[config.mk]
export PLATFORM = ihp-sg13g2
export DESIGN_NAME = imem_port_arbiter_flat
export DESIGN_NICKNAME = d
export VERILOG_FILES = /design/src/rtl/imem_port_arbiter_if.sv /design/src/rtl/imem_port_arbiter.sv /design/src/flat_wrapper.sv
export SDC_FILE = /design/constraint.sdc
export NUM_CORES = 1
export LEC_CHECK = 0
export BUFFER_PORTS_ARGS = -buffer_cell sg13g2_buf_2
export CAP_MARGIN = 20
export CORE_ASPECT_RATIO = 1.1
export CORE_MARGIN = 20
export CORE_UTILIZATION = 39
export DETAILED_ROUTE_END_ITERATION = 7
export PLACE_DENSITY = 0.95
export SYNTH_ARGS = -nofsm -noshare
export SYNTH_HDL_FRONTEND = slang
export SYNTH_SLANG_ARGS = --single-unit
[constraint.sdc]
create_clock -name clk -period 3 [get_ports clk]
set_input_delay 0.15 -clock clk [delete_from_list [all_inputs] [get_ports clk]]
set_output_delay 0.15 -clock clk [all_outputs]
set_load 0.005 [all_outputs]
[src/rtl/imem_port_arbiter_if.sv]
// Bus bundle between the instruction-memory arbiter, the fetch stage, the loader and the RAM.
// The slave modport is the arbiter's view; the master modport is the surrounding environment.
interface imem_port_arbiter_if #(
    parameter int unsigned AW = 7
);
    logic          f_req;
    logic [31:0]   f_adr;
    logic          f_gnt;
    logic          f_rvalid;
    logic [31:0]   f_rdata;

    logic          l_req;
    logic          l_we;
    logic [31:0]   l_adr;
    logic [31:0]   l_wdata;
    logic          l_lock;
    logic          l_gnt;
    logic          l_rvalid;
    logic [31:0]   l_rdata;
    logic          l_err;
    logic [15:0]   l_wcnt;

    logic          m_en;
    logic          m_we;
    logic [AW-1:0] m_adr;
    logic [31:0]   m_wdata;
    logic [31:0]   m_rdata;

    logic          core_stall;

    modport slave (
        input  f_req, f_adr,
        output f_gnt, f_rvalid, f_rdata,
        input  l_req, l_we, l_adr, l_wdata, l_lock,
        output l_gnt, l_rvalid, l_rdata, l_err, l_wcnt,
        output m_en, m_we, m_adr, m_wdata,
        input  m_rdata,
        output core_stall
    );

    modport master (
        output f_req, f_adr,
        input  f_gnt, f_rvalid, f_rdata,
        output l_req, l_we, l_adr, l_wdata, l_lock,
        input  l_gnt, l_rvalid, l_rdata, l_err, l_wcnt,
        input  m_en, m_we, m_adr, m_wdata,
        output m_rdata,
        input  core_stall
    );
endinterface

[src/rtl/imem_port_arbiter.sv]
// Shares a single-port synchronous instruction RAM between the fetch port and the loader,
// with round-robin arbitration and an exclusive loader lock session.
module imem_port_arbiter #(
    parameter int unsigned DEPTH = 128,
    parameter int unsigned AW    = $clog2(DEPTH)
) (
    input  logic               clk,
    input  logic               rst_n,
    imem_port_arbiter_if.slave bus
);
    typedef enum logic { RUN, LOCKED } state_t;
    typedef enum logic { PREF_FETCH, PREF_LOAD } pref_t;

    state_t        state_q, state_d;
    pref_t         pref_q, pref_d;

    logic          f_oor, l_oor;
    logic          f_gnt, l_gnt;
    logic          m_en, m_we;
    logic [AW-1:0] m_adr;

    logic          f_rv_q, l_rv_q, oor_q, lwr_q;
    logic [15:0]   wcnt_q, wcnt_d;
    logic          l_commit;

    logic          unused_adr_bits;
    assign unused_adr_bits = ^{bus.f_adr[1:0], bus.l_adr[1:0]};

    // Range check covers the full word address, not just the AW bits driven to the RAM.
    assign f_oor = (bus.f_adr[31:2] >= 30'(DEPTH));
    assign l_oor = (bus.l_adr[31:2] >= 30'(DEPTH));

    always_ff @(posedge clk) begin
        if (!rst_n) begin
            state_q <= RUN;
            pref_q  <= PREF_FETCH;
        end else begin
            state_q <= state_d;
            pref_q  <= pref_d;
        end
    end

    always_comb begin
        state_d = bus.l_lock ? LOCKED : RUN;
        f_gnt   = 1'b0;
        l_gnt   = 1'b0;
        pref_d  = pref_q;

        if (state_q == LOCKED) begin
            l_gnt = bus.l_req;
        end else if (bus.f_req && bus.l_req) begin
            if (pref_q == PREF_FETCH) begin
                f_gnt = 1'b1;
            end else begin
                l_gnt = 1'b1;
            end
        end else begin
            f_gnt = bus.f_req;
            l_gnt = bus.l_req;
        end

        if (f_gnt) begin
            pref_d = PREF_LOAD;
        end else if (l_gnt) begin
            pref_d = PREF_FETCH;
        end

        // Leaving a lock session always hands the first contended slot back to fetch.
        if (state_q == LOCKED && state_d == RUN) begin
            pref_d = PREF_FETCH;
        end
    end

    always_comb begin
        m_en  = 1'b0;
        m_we  = 1'b0;
        m_adr = '0;
        if (f_gnt) begin
            m_en  = ~f_oor;
            m_adr = bus.f_adr[AW+1:2];
        end else if (l_gnt) begin
            m_en  = ~l_oor;
            m_we  = bus.l_we & ~l_oor;
            m_adr = bus.l_adr[AW+1:2];
        end
    end

    assign l_commit = (state_q == LOCKED) && l_gnt && bus.l_we && !l_oor;

    always_comb begin
        wcnt_d = wcnt_q;
        if (state_q == RUN && state_d == LOCKED) begin
            wcnt_d = '0;
        end else if (l_commit && wcnt_q != 16'hFFFF) begin
            wcnt_d = wcnt_q + 16'd1;
        end
    end

    always_ff @(posedge clk) begin
        if (!rst_n) begin
            f_rv_q <= 1'b0;
            l_rv_q <= 1'b0;
            oor_q  <= 1'b0;
            lwr_q  <= 1'b0;
            wcnt_q <= '0;
        end else begin
            f_rv_q <= f_gnt;
            l_rv_q <= l_gnt;
            oor_q  <= f_gnt ? f_oor : (l_gnt & l_oor);
            lwr_q  <= l_gnt & bus.l_we;
            wcnt_q <= wcnt_d;
        end
    end

    assign bus.f_gnt      = f_gnt;
    assign bus.l_gnt      = l_gnt;
    assign bus.m_en       = m_en;
    assign bus.m_we       = m_we;
    assign bus.m_adr      = m_adr;
    assign bus.m_wdata    = bus.l_wdata;
    assign bus.core_stall = (bus.f_req & ~f_gnt) | (state_q == LOCKED);

    assign bus.f_rvalid   = f_rv_q;
    assign bus.f_rdata    = (f_rv_q && !oor_q) ? bus.m_rdata : '0;
    assign bus.l_rvalid   = l_rv_q;
    assign bus.l_rdata    = (l_rv_q && !oor_q && !lwr_q) ? bus.m_rdata : '0;
    assign bus.l_err      = l_rv_q & oor_q;
    assign bus.l_wcnt     = wcnt_q;
endmodule

[src/flat_wrapper.sv]
// flat-port wrapper written by rule: the top's interface ports become plain ports
module imem_port_arbiter_flat 
#(
    parameter int unsigned DEPTH = 128,
    parameter int unsigned AW    = $clog2(DEPTH)
)
  (clk, rst_n, bus_f_req, bus_f_adr, bus_f_gnt, bus_f_rvalid, bus_f_rdata, bus_l_req, bus_l_we, bus_l_adr, bus_l_wdata, bus_l_lock, bus_l_gnt, bus_l_rvalid, bus_l_rdata, bus_l_err, bus_l_wcnt, bus_m_en, bus_m_we, bus_m_adr, bus_m_wdata, bus_m_rdata, bus_core_stall);
  imem_port_arbiter_if #(.AW(AW)) bus_i ();
  input  logic clk;
  input  logic rst_n;
  input wire logic [$bits(bus_i.f_req)-1:0] bus_f_req;
  input wire logic [$bits(bus_i.f_adr)-1:0] bus_f_adr;
  output wire logic [$bits(bus_i.f_gnt)-1:0] bus_f_gnt;
  output wire logic [$bits(bus_i.f_rvalid)-1:0] bus_f_rvalid;
  output wire logic [$bits(bus_i.f_rdata)-1:0] bus_f_rdata;
  input wire logic [$bits(bus_i.l_req)-1:0] bus_l_req;
  input wire logic [$bits(bus_i.l_we)-1:0] bus_l_we;
  input wire logic [$bits(bus_i.l_adr)-1:0] bus_l_adr;
  input wire logic [$bits(bus_i.l_wdata)-1:0] bus_l_wdata;
  input wire logic [$bits(bus_i.l_lock)-1:0] bus_l_lock;
  output wire logic [$bits(bus_i.l_gnt)-1:0] bus_l_gnt;
  output wire logic [$bits(bus_i.l_rvalid)-1:0] bus_l_rvalid;
  output wire logic [$bits(bus_i.l_rdata)-1:0] bus_l_rdata;
  output wire logic [$bits(bus_i.l_err)-1:0] bus_l_err;
  output wire logic [$bits(bus_i.l_wcnt)-1:0] bus_l_wcnt;
  output wire logic [$bits(bus_i.m_en)-1:0] bus_m_en;
  output wire logic [$bits(bus_i.m_we)-1:0] bus_m_we;
  output wire logic [$bits(bus_i.m_adr)-1:0] bus_m_adr;
  output wire logic [$bits(bus_i.m_wdata)-1:0] bus_m_wdata;
  input wire logic [$bits(bus_i.m_rdata)-1:0] bus_m_rdata;
  output wire logic [$bits(bus_i.core_stall)-1:0] bus_core_stall;
  assign bus_i.f_req = bus_f_req;
  assign bus_i.f_adr = bus_f_adr;
  assign bus_f_gnt = bus_i.f_gnt;
  assign bus_f_rvalid = bus_i.f_rvalid;
  assign bus_f_rdata = bus_i.f_rdata;
  assign bus_i.l_req = bus_l_req;
  assign bus_i.l_we = bus_l_we;
  assign bus_i.l_adr = bus_l_adr;
  assign bus_i.l_wdata = bus_l_wdata;
  assign bus_i.l_lock = bus_l_lock;
  assign bus_l_gnt = bus_i.l_gnt;
  assign bus_l_rvalid = bus_i.l_rvalid;
  assign bus_l_rdata = bus_i.l_rdata;
  assign bus_l_err = bus_i.l_err;
  assign bus_l_wcnt = bus_i.l_wcnt;
  assign bus_m_en = bus_i.m_en;
  assign bus_m_we = bus_i.m_we;
  assign bus_m_adr = bus_i.m_adr;
  assign bus_m_wdata = bus_i.m_wdata;
  assign bus_i.m_rdata = bus_m_rdata;
  assign bus_core_stall = bus_i.core_stall;
  imem_port_arbiter #(.DEPTH(DEPTH), .AW(AW)) u_core (.clk(clk), .rst_n(rst_n), .bus(bus_i));
endmodule
==> metrics.md, run 1 <==
| Metric | Value |
|---|---|
| Pint | 0.532 mW |
| IO buf count | 192 |
| Setup TNS Final | 0 ps |
| Fmax | 643 MHz |
| Largest net degree at the start of global routing | 9 |
| Peak supply drop | 2.14 mV |
| Worst Setup Start Kind | register |
| HP Start | bus_l_lock |
| Utilization after layout | 62.0% |
| Final hold viol count | 0 |
| R2R Path End | u_core.bus.l_wcnt[8] |
| Most Crowded Layer GR | Metal2 |
| Most used DFF post-synth | dfrbpq_1 |
| N_diodes | 0 |
| Crit-path max FO | 8 |
| Leakage | 232 nW |
| Initial antenna violation count | 0 |
| Top cells by area, synth | dfrbpq_1 31%, and2_1 21%, buf_1 8.9% |
| Final Setup Violations | 0 |
| Vias in the first global route | 2410 |
| CTS Sinks | 22 |
| CTS tree | built |
| Metal2 usage | 19.7% |
| Crit path max-delay cell type | nand4_1 |
| Post-CTS Setup Repair Bufs | 0 |
| Max Clock Skew | 7.62 ps |
| Worst Hold End | u_core.state_q |
| CTS root buf | buf_4 |
| CTS Hold Bufs | 0 |
| Post-synth top area share | 31.4% |
| CTS clk-pin slew, worst paths | 50 ps |
| Xor/xnor share of the synthesized area | 0.423% |
| Post-CTS Resized | 0 |
| Worst setup EP type | register |
| Max-fanout violation count | 0 |
| Share of layout cells above drive strength 1 | 42.2% |
| GRT Metal4 Usage | 0.482% |
| Unrepaired setup endpoints after global routing | no |
| Compound-Gate Fraction of Synth Area | 8.36% |
| Final Max Tran Viols | 0 |
| Status | completed |
| H-tree depth | 2 |
| First-pass GRT wire length | 18000 um |
| Die W | 129 um |
| # rows | 25 |
| Synth cell count leaders | 81 x and2_1, 42 x buf_1, 22 x dfrbpq_1 |
| Metal3 Use GR | 17.0% |
| Worst slew pin tran | 383 ps |
| Avg WL per Cell | 27.3 um |
| First-pass DRT Iterations | 4 |
| Slew margin rel. | 84.7% |
| Critical Setup Path Class | register to register |
| Post-Syn Instances | 283 |
| Hpwl dp | 11600 um |
| CP Launch Point | u_core.bus.l_wcnt[0] |
| Worst hold path cell count | 2 |
| Worst skew pair latency | 200 ps |
| Worst-path cell chain | and3_2 -> nand4_1 -> nor4_2 -> buf_1 -> nand3_1 -> a21oi_1 |
| Crit path required time | 3060 ps |
| Die Span Y | 138 um |
| Clock power share | 20.0% |
| Well Taps | 0 |
| DIE AREA | 0.0179 sq mm |
| Gr usage total | 9.24% |
| Post-route ant nets | 0 |
| Starting Density | 40.9% |
| Yosys top cell by area | dfrbpq_1 |
| Drt via density | 5.19 |
| Reg-to-reg slack, setup | 1440 ps |
| Via Count | 2470 |
| Final Wtd Congestion | 0.655 |
| Sequential-to-total area share from yosys stat | 31.4% |
| Yosys warnings | 1 |
| Worst hold path type | primary input to register |
| Worst path arrival time | 1620 ps |
| Detailed Route Iter0 Violations | 162 |
| Main combinational cell family by area after synthesis | simple AND/OR/NAND/NOR gates |
| Num ports | 261 |
| Min Clock Period, post-route | 1560 ps |
| Comb power frac | 19.0% |
| Register bit total from synthesis | 22 |
| P per Cell Area | 127 mW/mm^2 |
| Switching pwr | 0.127 mW |
| Synth Cell Area | 0.00343 sq mm |
| DRC viols | 0 |
| Largest stage delay, worst path | 350 ps |
| Simple-Gate Fraction of Synth Area | 44.1% |
| Num CTS Buffers | 5 |
| FF-to-FF Start | u_core.bus.l_wcnt[0] |
| Sequential group share of total power | 61.0% |
| Final period util | 51.9% |
| Grt total ovfl | 0 |
| Longest Clk Path Bufs | 2 |
| Count leader, synth | and2_1 |
| Reported max-cap violation count | 0 |
| Drt total wl | 13000 um |
| Sw frac | 19.3% |
| Yosys cell types | 27 |
| Mux share of post-synthesis cell area | 3.17% |
| FF-to-FF path depth | 6 |
| Core box area | 0.00839 sq mm |
| Area grow syn2layout | 51.7% |
| Syn_area_per_cell | 12.1 sq um |
| Fill count | 472 |
| Layout Nets | 610 |
==> metrics by stage <==
stage | std cells | cell area [sq um] | power, mW | setup slack [ps] | hold WS (ps)
after detailed placement | 469 | 5120 | 0.532 | 1380 | 300
after CTS | 476 | 5210 | 0.663 | 1460 | 111
after global routing | 476 | 5210 | 0.682 | 1320 | 113
after floorplan | 304 | 3580 | 0.457 | 1680 | 236
final | 476 | 5210 | 0.660 | 1440 | 115
after global placement | 469 | 5120 | 0.527 | 1410 | 300
==> cell families (layout without fill, tap and decap cells) <==
kind of cell    Yosys count  in the layout
simple gates            163            163
flops                    22             22
buf+inv                  62            234
mux                       6              6
other cells               1             22
compound gates           28             28
xor+xnor                  1              1
==> layout by cell type, fill, tap and decap left out, types with 6 or more instances in the layout <==
cell type,Yosys,layout
o21ai_1,9,9
a21o_1,6,6
nor3_1,12,12
nand2_1,11,11
dfrbpq_1,22,22
nor4_1,12,12
a21oi_1,11,11
buf_2,0,192
mux2_1,6,6
nor2_1,12,12
nand3_1,16,16
buf_1,42,16
and2_1,81,81
inv_1,19,21
tiehi,1,22
==> final cells by class <==
cell class	instances	area, sq um	share of cell area (%)
Timing Repair Buffer	208	1860	35.7
Clock inverter	2	10.9	0.209
Multi-Input combinational cell	198	1920	36.9
Sequential cell	22	1080	20.7
Tie cell	22	160	3.07
Clock buffer	5	72.6	1.39
Inverter	19	103	1.99
==> critical path: cells and delay by family (launching register included) <==
kind,cells,cell delay (ps)
flip-flops,1,250
AND/OR/NAND/NOR,4,860
AO/OA/AOI/OAI,1,110
buffers and inverters,1,200
==> power by group through the flow <==
| stage | clock network (mW) | logic (mW) | registers (mW) |
|---|---|---|---|
| after CTS | 0.137 | 0.125 | 0.402 |
| after global routing | 0.145 | 0.136 | 0.402 |
| after detailed placement | 0 | 0.125 | 0.407 |
| after global placement | 0 | 0.120 | 0.407 |
| final | 0.132 | 0.126 | 0.402 |
| after floorplan | 0 | 0.0506 | 0.407 |
==> flip-flops by register name, indices dropped and copies added (netlist names) <==
signal	count
u_core.bus.f_rvalid	1
u_core.bus.l_rvalid	1
u_core.bus.l_wcnt	16
u_core.oor_q	1
u_core.pref_q	1
u_core.state_q	1
u_core.lwr_q	1
==> metal layers <==
metal | part of all wire, % | vias up | wire [um]
Metal5 | 0 | - | 0
Metal4 | 3.0 | 0 | 396
Metal2 | 43 | 1084 | 5540
Metal3 | 54 | 103 | 7070
Metal1 | - | 1283 | -
==> worst max-delay path by stage <==
stage	to	cells after the start	slack (ps)
floorplan	u_core.bus.l_wcnt[10]	5	1680
global placement	u_core.bus.l_wcnt[3]	7	1410
CTS	u_core.bus.l_wcnt[8]	6	1460
global route	u_core.bus.l_wcnt[8]	6	1320
finish	u_core.bus.l_wcnt[8]	6	1440
detailed placement	u_core.bus.l_wcnt[3]	7	1380
Note: power is estimated with default switching activity, not from simulation.
==> run 2, diff against run 1 <==
--- a/config.mk
+++ b/config.mk
@@ -5,13 +5,14 @@
 export SDC_FILE = /design/constraint.sdc
 export NUM_CORES = 1
 export LEC_CHECK = 0
+export ABC_AREA = 1
 export BUFFER_PORTS_ARGS = -buffer_cell sg13g2_buf_2
 export CAP_MARGIN = 20
 export CORE_ASPECT_RATIO = 1.1
 export CORE_MARGIN = 20
-export CORE_UTILIZATION = 39
+export CORE_UTILIZATION = 33
 export DETAILED_ROUTE_END_ITERATION = 7
-export PLACE_DENSITY = 0.95
+export PLACE_DENSITY = 0.91
 export SYNTH_ARGS = -nofsm -noshare
 export SYNTH_HDL_FRONTEND = slang
 export SYNTH_SLANG_ARGS = --single-unit
==> constraint.sdc (replaced) <==
create_clock -name clk -period 1.3 [get_ports clk]
set_input_delay 0.065 -clock clk [delete_from_list [all_inputs] [get_ports clk]]
set_output_delay 0.065 -clock clk [all_outputs]
set_load 0.005 [all_outputs]
==> run 2 against run 1 <==
- the run now ends with setup timing unresolved
- utilization fell by 5.8 points
- area after synthesis rose by 1.1%
- flip-flop and latch count unchanged
- count of clock-buffer cells in the layout unchanged
- highest routed layer unchanged
- clock power rose by 130%
- design area grew 7.5%
- largest power group unchanged
- die area increased by 13%
- maximum frequency grew 0.77%
- via count up 7.5%
- sequential power grew 130%
==> metrics.md, run 2 <==
| Metric | Value |
|---|---|
| Num CTS Buffers | 5 (unchanged) |
| Final period util | 119% (was 51.9%) |
| Drt via density | 4.78 (was 5.19) |
| Starting Density | 34.9% (was 40.9%) |
| CTS tree | built (unchanged) |
| Fmax | 648 MHz (was 643 MHz) |
| Critical Setup Path Class | register to register (unchanged) |
| Reported max-cap violation count | 0 (unchanged) |
| Syn_area_per_cell | 10.5 sq um (was 12.1 sq um) |
| Final hold viol count | 0 (unchanged) |
| Setup slack at placement | -114 ps (was 1380 ps) |
| Top cells by area, synth | dfrbpq_1 31%, nor2_1 16%, inv_1 11% (was dfrbpq_1 31%, and2_1 21%, buf_1 8.9%) |
| Gr usage total | 8.25% (was 9.24%) |
| Num ports | 261 (unchanged) |
| Slew margin rel. | 90.3% (was 84.7%) |
| CTS Hold Bufs | 0 (unchanged) |
| Worst slew pin tran | 244 ps (was 383 ps) |
| Xor/xnor share of the synthesized area | 1.67% (was 0.423%) |
| Avg WL per Cell | 23.1 um (was 27.3 um) |
| Drt total wl | 12800 um (was 13000 um) |
| Count leader, synth | nor2_1 (was and2_1) |
| First-pass DRT Iterations | 4 (unchanged) |
| Sequential-to-total area share from yosys stat | 31.1% (was 31.4%) |
| Yosys top cell by area | dfrbpq_1 (unchanged) |
| Synth cell count leaders | 78 x nor2_1, 68 x inv_1, 40 x buf_1 (was 81 x and2_1, 42 x buf_1, 22 x dfrbpq_1) |
| Detailed Route Iter0 Violations | 120 (was 162) |
| Worst hold path type | primary input to register (unchanged) |
| Crit-path max FO | 8 (unchanged) |
| Worst-path cell chain | nand2_2 -> nor3_2 -> nand4_1 -> nor3_2 -> nand3_1 -> nor3_2 -> nand3_1 -> buf_8 -> nand2_2 -> a21oi_1 -> nor2_1 (was and3_2 -> nand4_1 -> nor4_2 -> buf_1 -> nand3_1 -> a21oi_1) |
| Fin cells | 555 (was 476) |
| Worst path arrival time | 1610 ps (was 1620 ps) |
| Post-route ant nets | 0 (unchanged) |
| Die W | 138 um (was 129 um) |
| Worst skew pair latency | 190 ps (was 200 ps) |
| Max-fanout violation count | 0 (unchanged) |
| Vias in the first global route | 2577 (was 2410) |
| Final Wtd Congestion | 0.644 (was 0.655) |
| Unrepaired setup endpoints after global routing | yes (was no) |
| Synth Cell Area | 0.00347 sq mm (was 0.00343 sq mm) |
| Status | complete, but fails checks (was completed) |
| Register bit total from synthesis | 22 (unchanged) |
| DIE AREA | 0.0203 sq mm (was 0.0179 sq mm) |
| Placed cell areas | 0.00534 sq mm (was 0.00512 sq mm) |
| Largest net degree at the start of global routing | 9 (unchanged) |
| Pwr Total | 1.51 mW (was 0.660 mW) |
| Failing checks | setup timing |
| Die Span Y | 148 um (was 138 um) |
| Most used DFF post-synth | dfrbpq_1 (unchanged) |
| Worst setup EP type | register (unchanged) |
| Largest stage delay, worst path | 190 ps (was 350 ps) |
| CTS root buf | buf_4 (unchanged) |
| CTS clk-pin slew, worst paths | 50 ps (about the same) |
| Most frequent CP cell | nor3_2 |
| Setup TNS Final | -3570 ps (was 0 ps) |
| Area grow syn2layout | 61.3% (was 51.7%) |
| DRC viols | 0 (unchanged) |
| Post-Syn Instances | 329 (was 283) |
| Yosys warnings | 1 (unchanged) |
| Layout Nets | 689 (was 610) |
| Largest register FFs | 16 (unchanged) |
| Most common cell after layout, fill and taps aside | buf_2 (unchanged) |
| Main combinational cell family by area after synthesis | simple AND/OR/NAND/NOR gates (unchanged) |
| Placed Cells | 540 (was 469) |
| Min Clock Period, post-route | 1540 ps (was 1560 ps) |
| Compound-Gate Fraction of Synth Area | 7.22% (was 8.36%) |
| CP bufs+invs | 1 (unchanged) |
| Crit path max-delay cell type | dfrbpq_2 (was nand4_1) |
| Simple-Gate Fraction of Synth Area | 39.0% (was 44.1%) |
| Final Max Tran Viols | 0 (unchanged) |
| Core box area | 0.00994 sq mm (was 0.00839 sq mm) |
| Crit path required time | 1360 ps (was 3060 ps) |
| Via Count | 2655 (was 2470) |
| CP delay by family, top | simple AND/OR/NAND/NOR gates (unchanged) |
| Post-synth top area share | 31.1% (was 31.4%) |
| P per Cell Area | 270 mW/mm^2 (was 127 mW/mm^2) |
| First-pass GRT wire length | 18600 um (was 18000 um) |
| Mux share of post-synthesis cell area | 0% (was 3.17%) |
| Fill count | 590 (was 472) |
| N_diodes | 0 (unchanged) |
| Leakage | 304 nW (was 232 nW) |
| Max Clock Skew | 3.14 ps (was 7.62 ps) |
| Most frequent cells in the layout | 199 x buf_2, 75 x nor2_1, 69 x inv_1 (was 192 x buf_2, 81 x and2_1, 22 x dfrbpq_1, 22 x tiehi, 21 x inv_1) |
| H-tree depth | 2 (unchanged) |
| # rows | 27 (was 25) |
| Share of layout cells above drive strength 1 | 42.5% (was 42.2%) |
| Peak supply drop | 3.99 mV (was 2.14 mV) |
| Well Taps | 0 (unchanged) |
| Final WS setup | -244 ps (was 1440 ps) |
| Final Setup Violations | 16 (was 0) |
| CTS Sinks | 22 (unchanged) |
| Longest Clk Path Bufs | 2 (unchanged) |
| Grt total ovfl | 0 (unchanged) |
| Hpwl dp | 11200 um (was 11600 um) |
| IO buf count | 192 (unchanged) |
| Hold WS | 29.3 ps (was 115 ps) |
| Cell area after layout | 0.00559 sq mm (was 0.00521 sq mm) |
| Worst Setup Start Kind | register (unchanged) |
| Utilization after layout | 56.2% (was 62.0%) |
| Initial antenna violation count | 0 (unchanged) |
| Yosys cell types | 24 (was 27) |
## run 2: changes by cell type after synthesis, sizes merged, moves of 3 or more
cell   previous run  this run
xnor2             1         4
mux2              6         0
nor4             14        11
nor2             12        79
nand2            11        37
and2             81         1
a21o              6         0
inv              19        68
a21oi            11        16
## run 2: worst min-delay path: cells and delay by family
kind / cells / cell delay (ps)
buffers and inverters: 2 / 80
and+or+nand+nor: 1 / 40
## run 2: cell type report
type / count / area [sq um] / share of cell area, %
multi-input cells: 196 / 1730 / 30.9
inverters: 68 / 372 / 6.65
repair buffers: 240 / 2170 / 38.7
clock inverters: 2 / 10.9 / 0.195
clock buffers: 5 / 72.6 / 1.30
tie cells: 22 / 160 / 2.85
flip-flops and latches: 22 / 1080 / 19.4
## run 2: kinds of logic (layout without fill, tap and decap cells)
kind of cell / count (synthesis) / after routing
compound gates: 27 / 27
buf+inv: 110 / 315
other cells: 1 / 22
simple gates: 165 / 165
flops: 22 / 22
xor+xnor: 4 / 4
## run 2: worst paths after layout
check,to,start,slack [ps],cells after the start
max reg2reg,u_core.bus.l_wcnt[9],u_core.bus.l_wcnt[1],-240,11
min reg2reg,u_core.pref_q,u_core.pref_q,330,2
min,u_core.state_q,rst_n,30,3
max,u_core.bus.l_wcnt[9],u_core.bus.l_wcnt[1],-240,11
## run 2: repair_timing
item,4_1_cts,5_1_grt
hold endpoints to repair,0,0
resized for setup,17,8
setup buffers,8,2
gates cloned,0,0
setup endpoints to repair,16,23
pin swaps,3,1
## run 2: layer usage
layer   up-vias  track usage, %  wire length, um
Metal3       69            11.7             5290
Metal1     1420               -                -
Metal2     1166            22.7             7220
Metal5        -               0                0
Metal4        0           0.117              326
## run 2: power breakdown
group	total, mW	switching [mW]	internal (mW)
registers	0.928	0.00316	0.924
clock network	0.297	0.150	0.146
logic	0.288	0.138	0.150
total	1.51	0.292	1.22
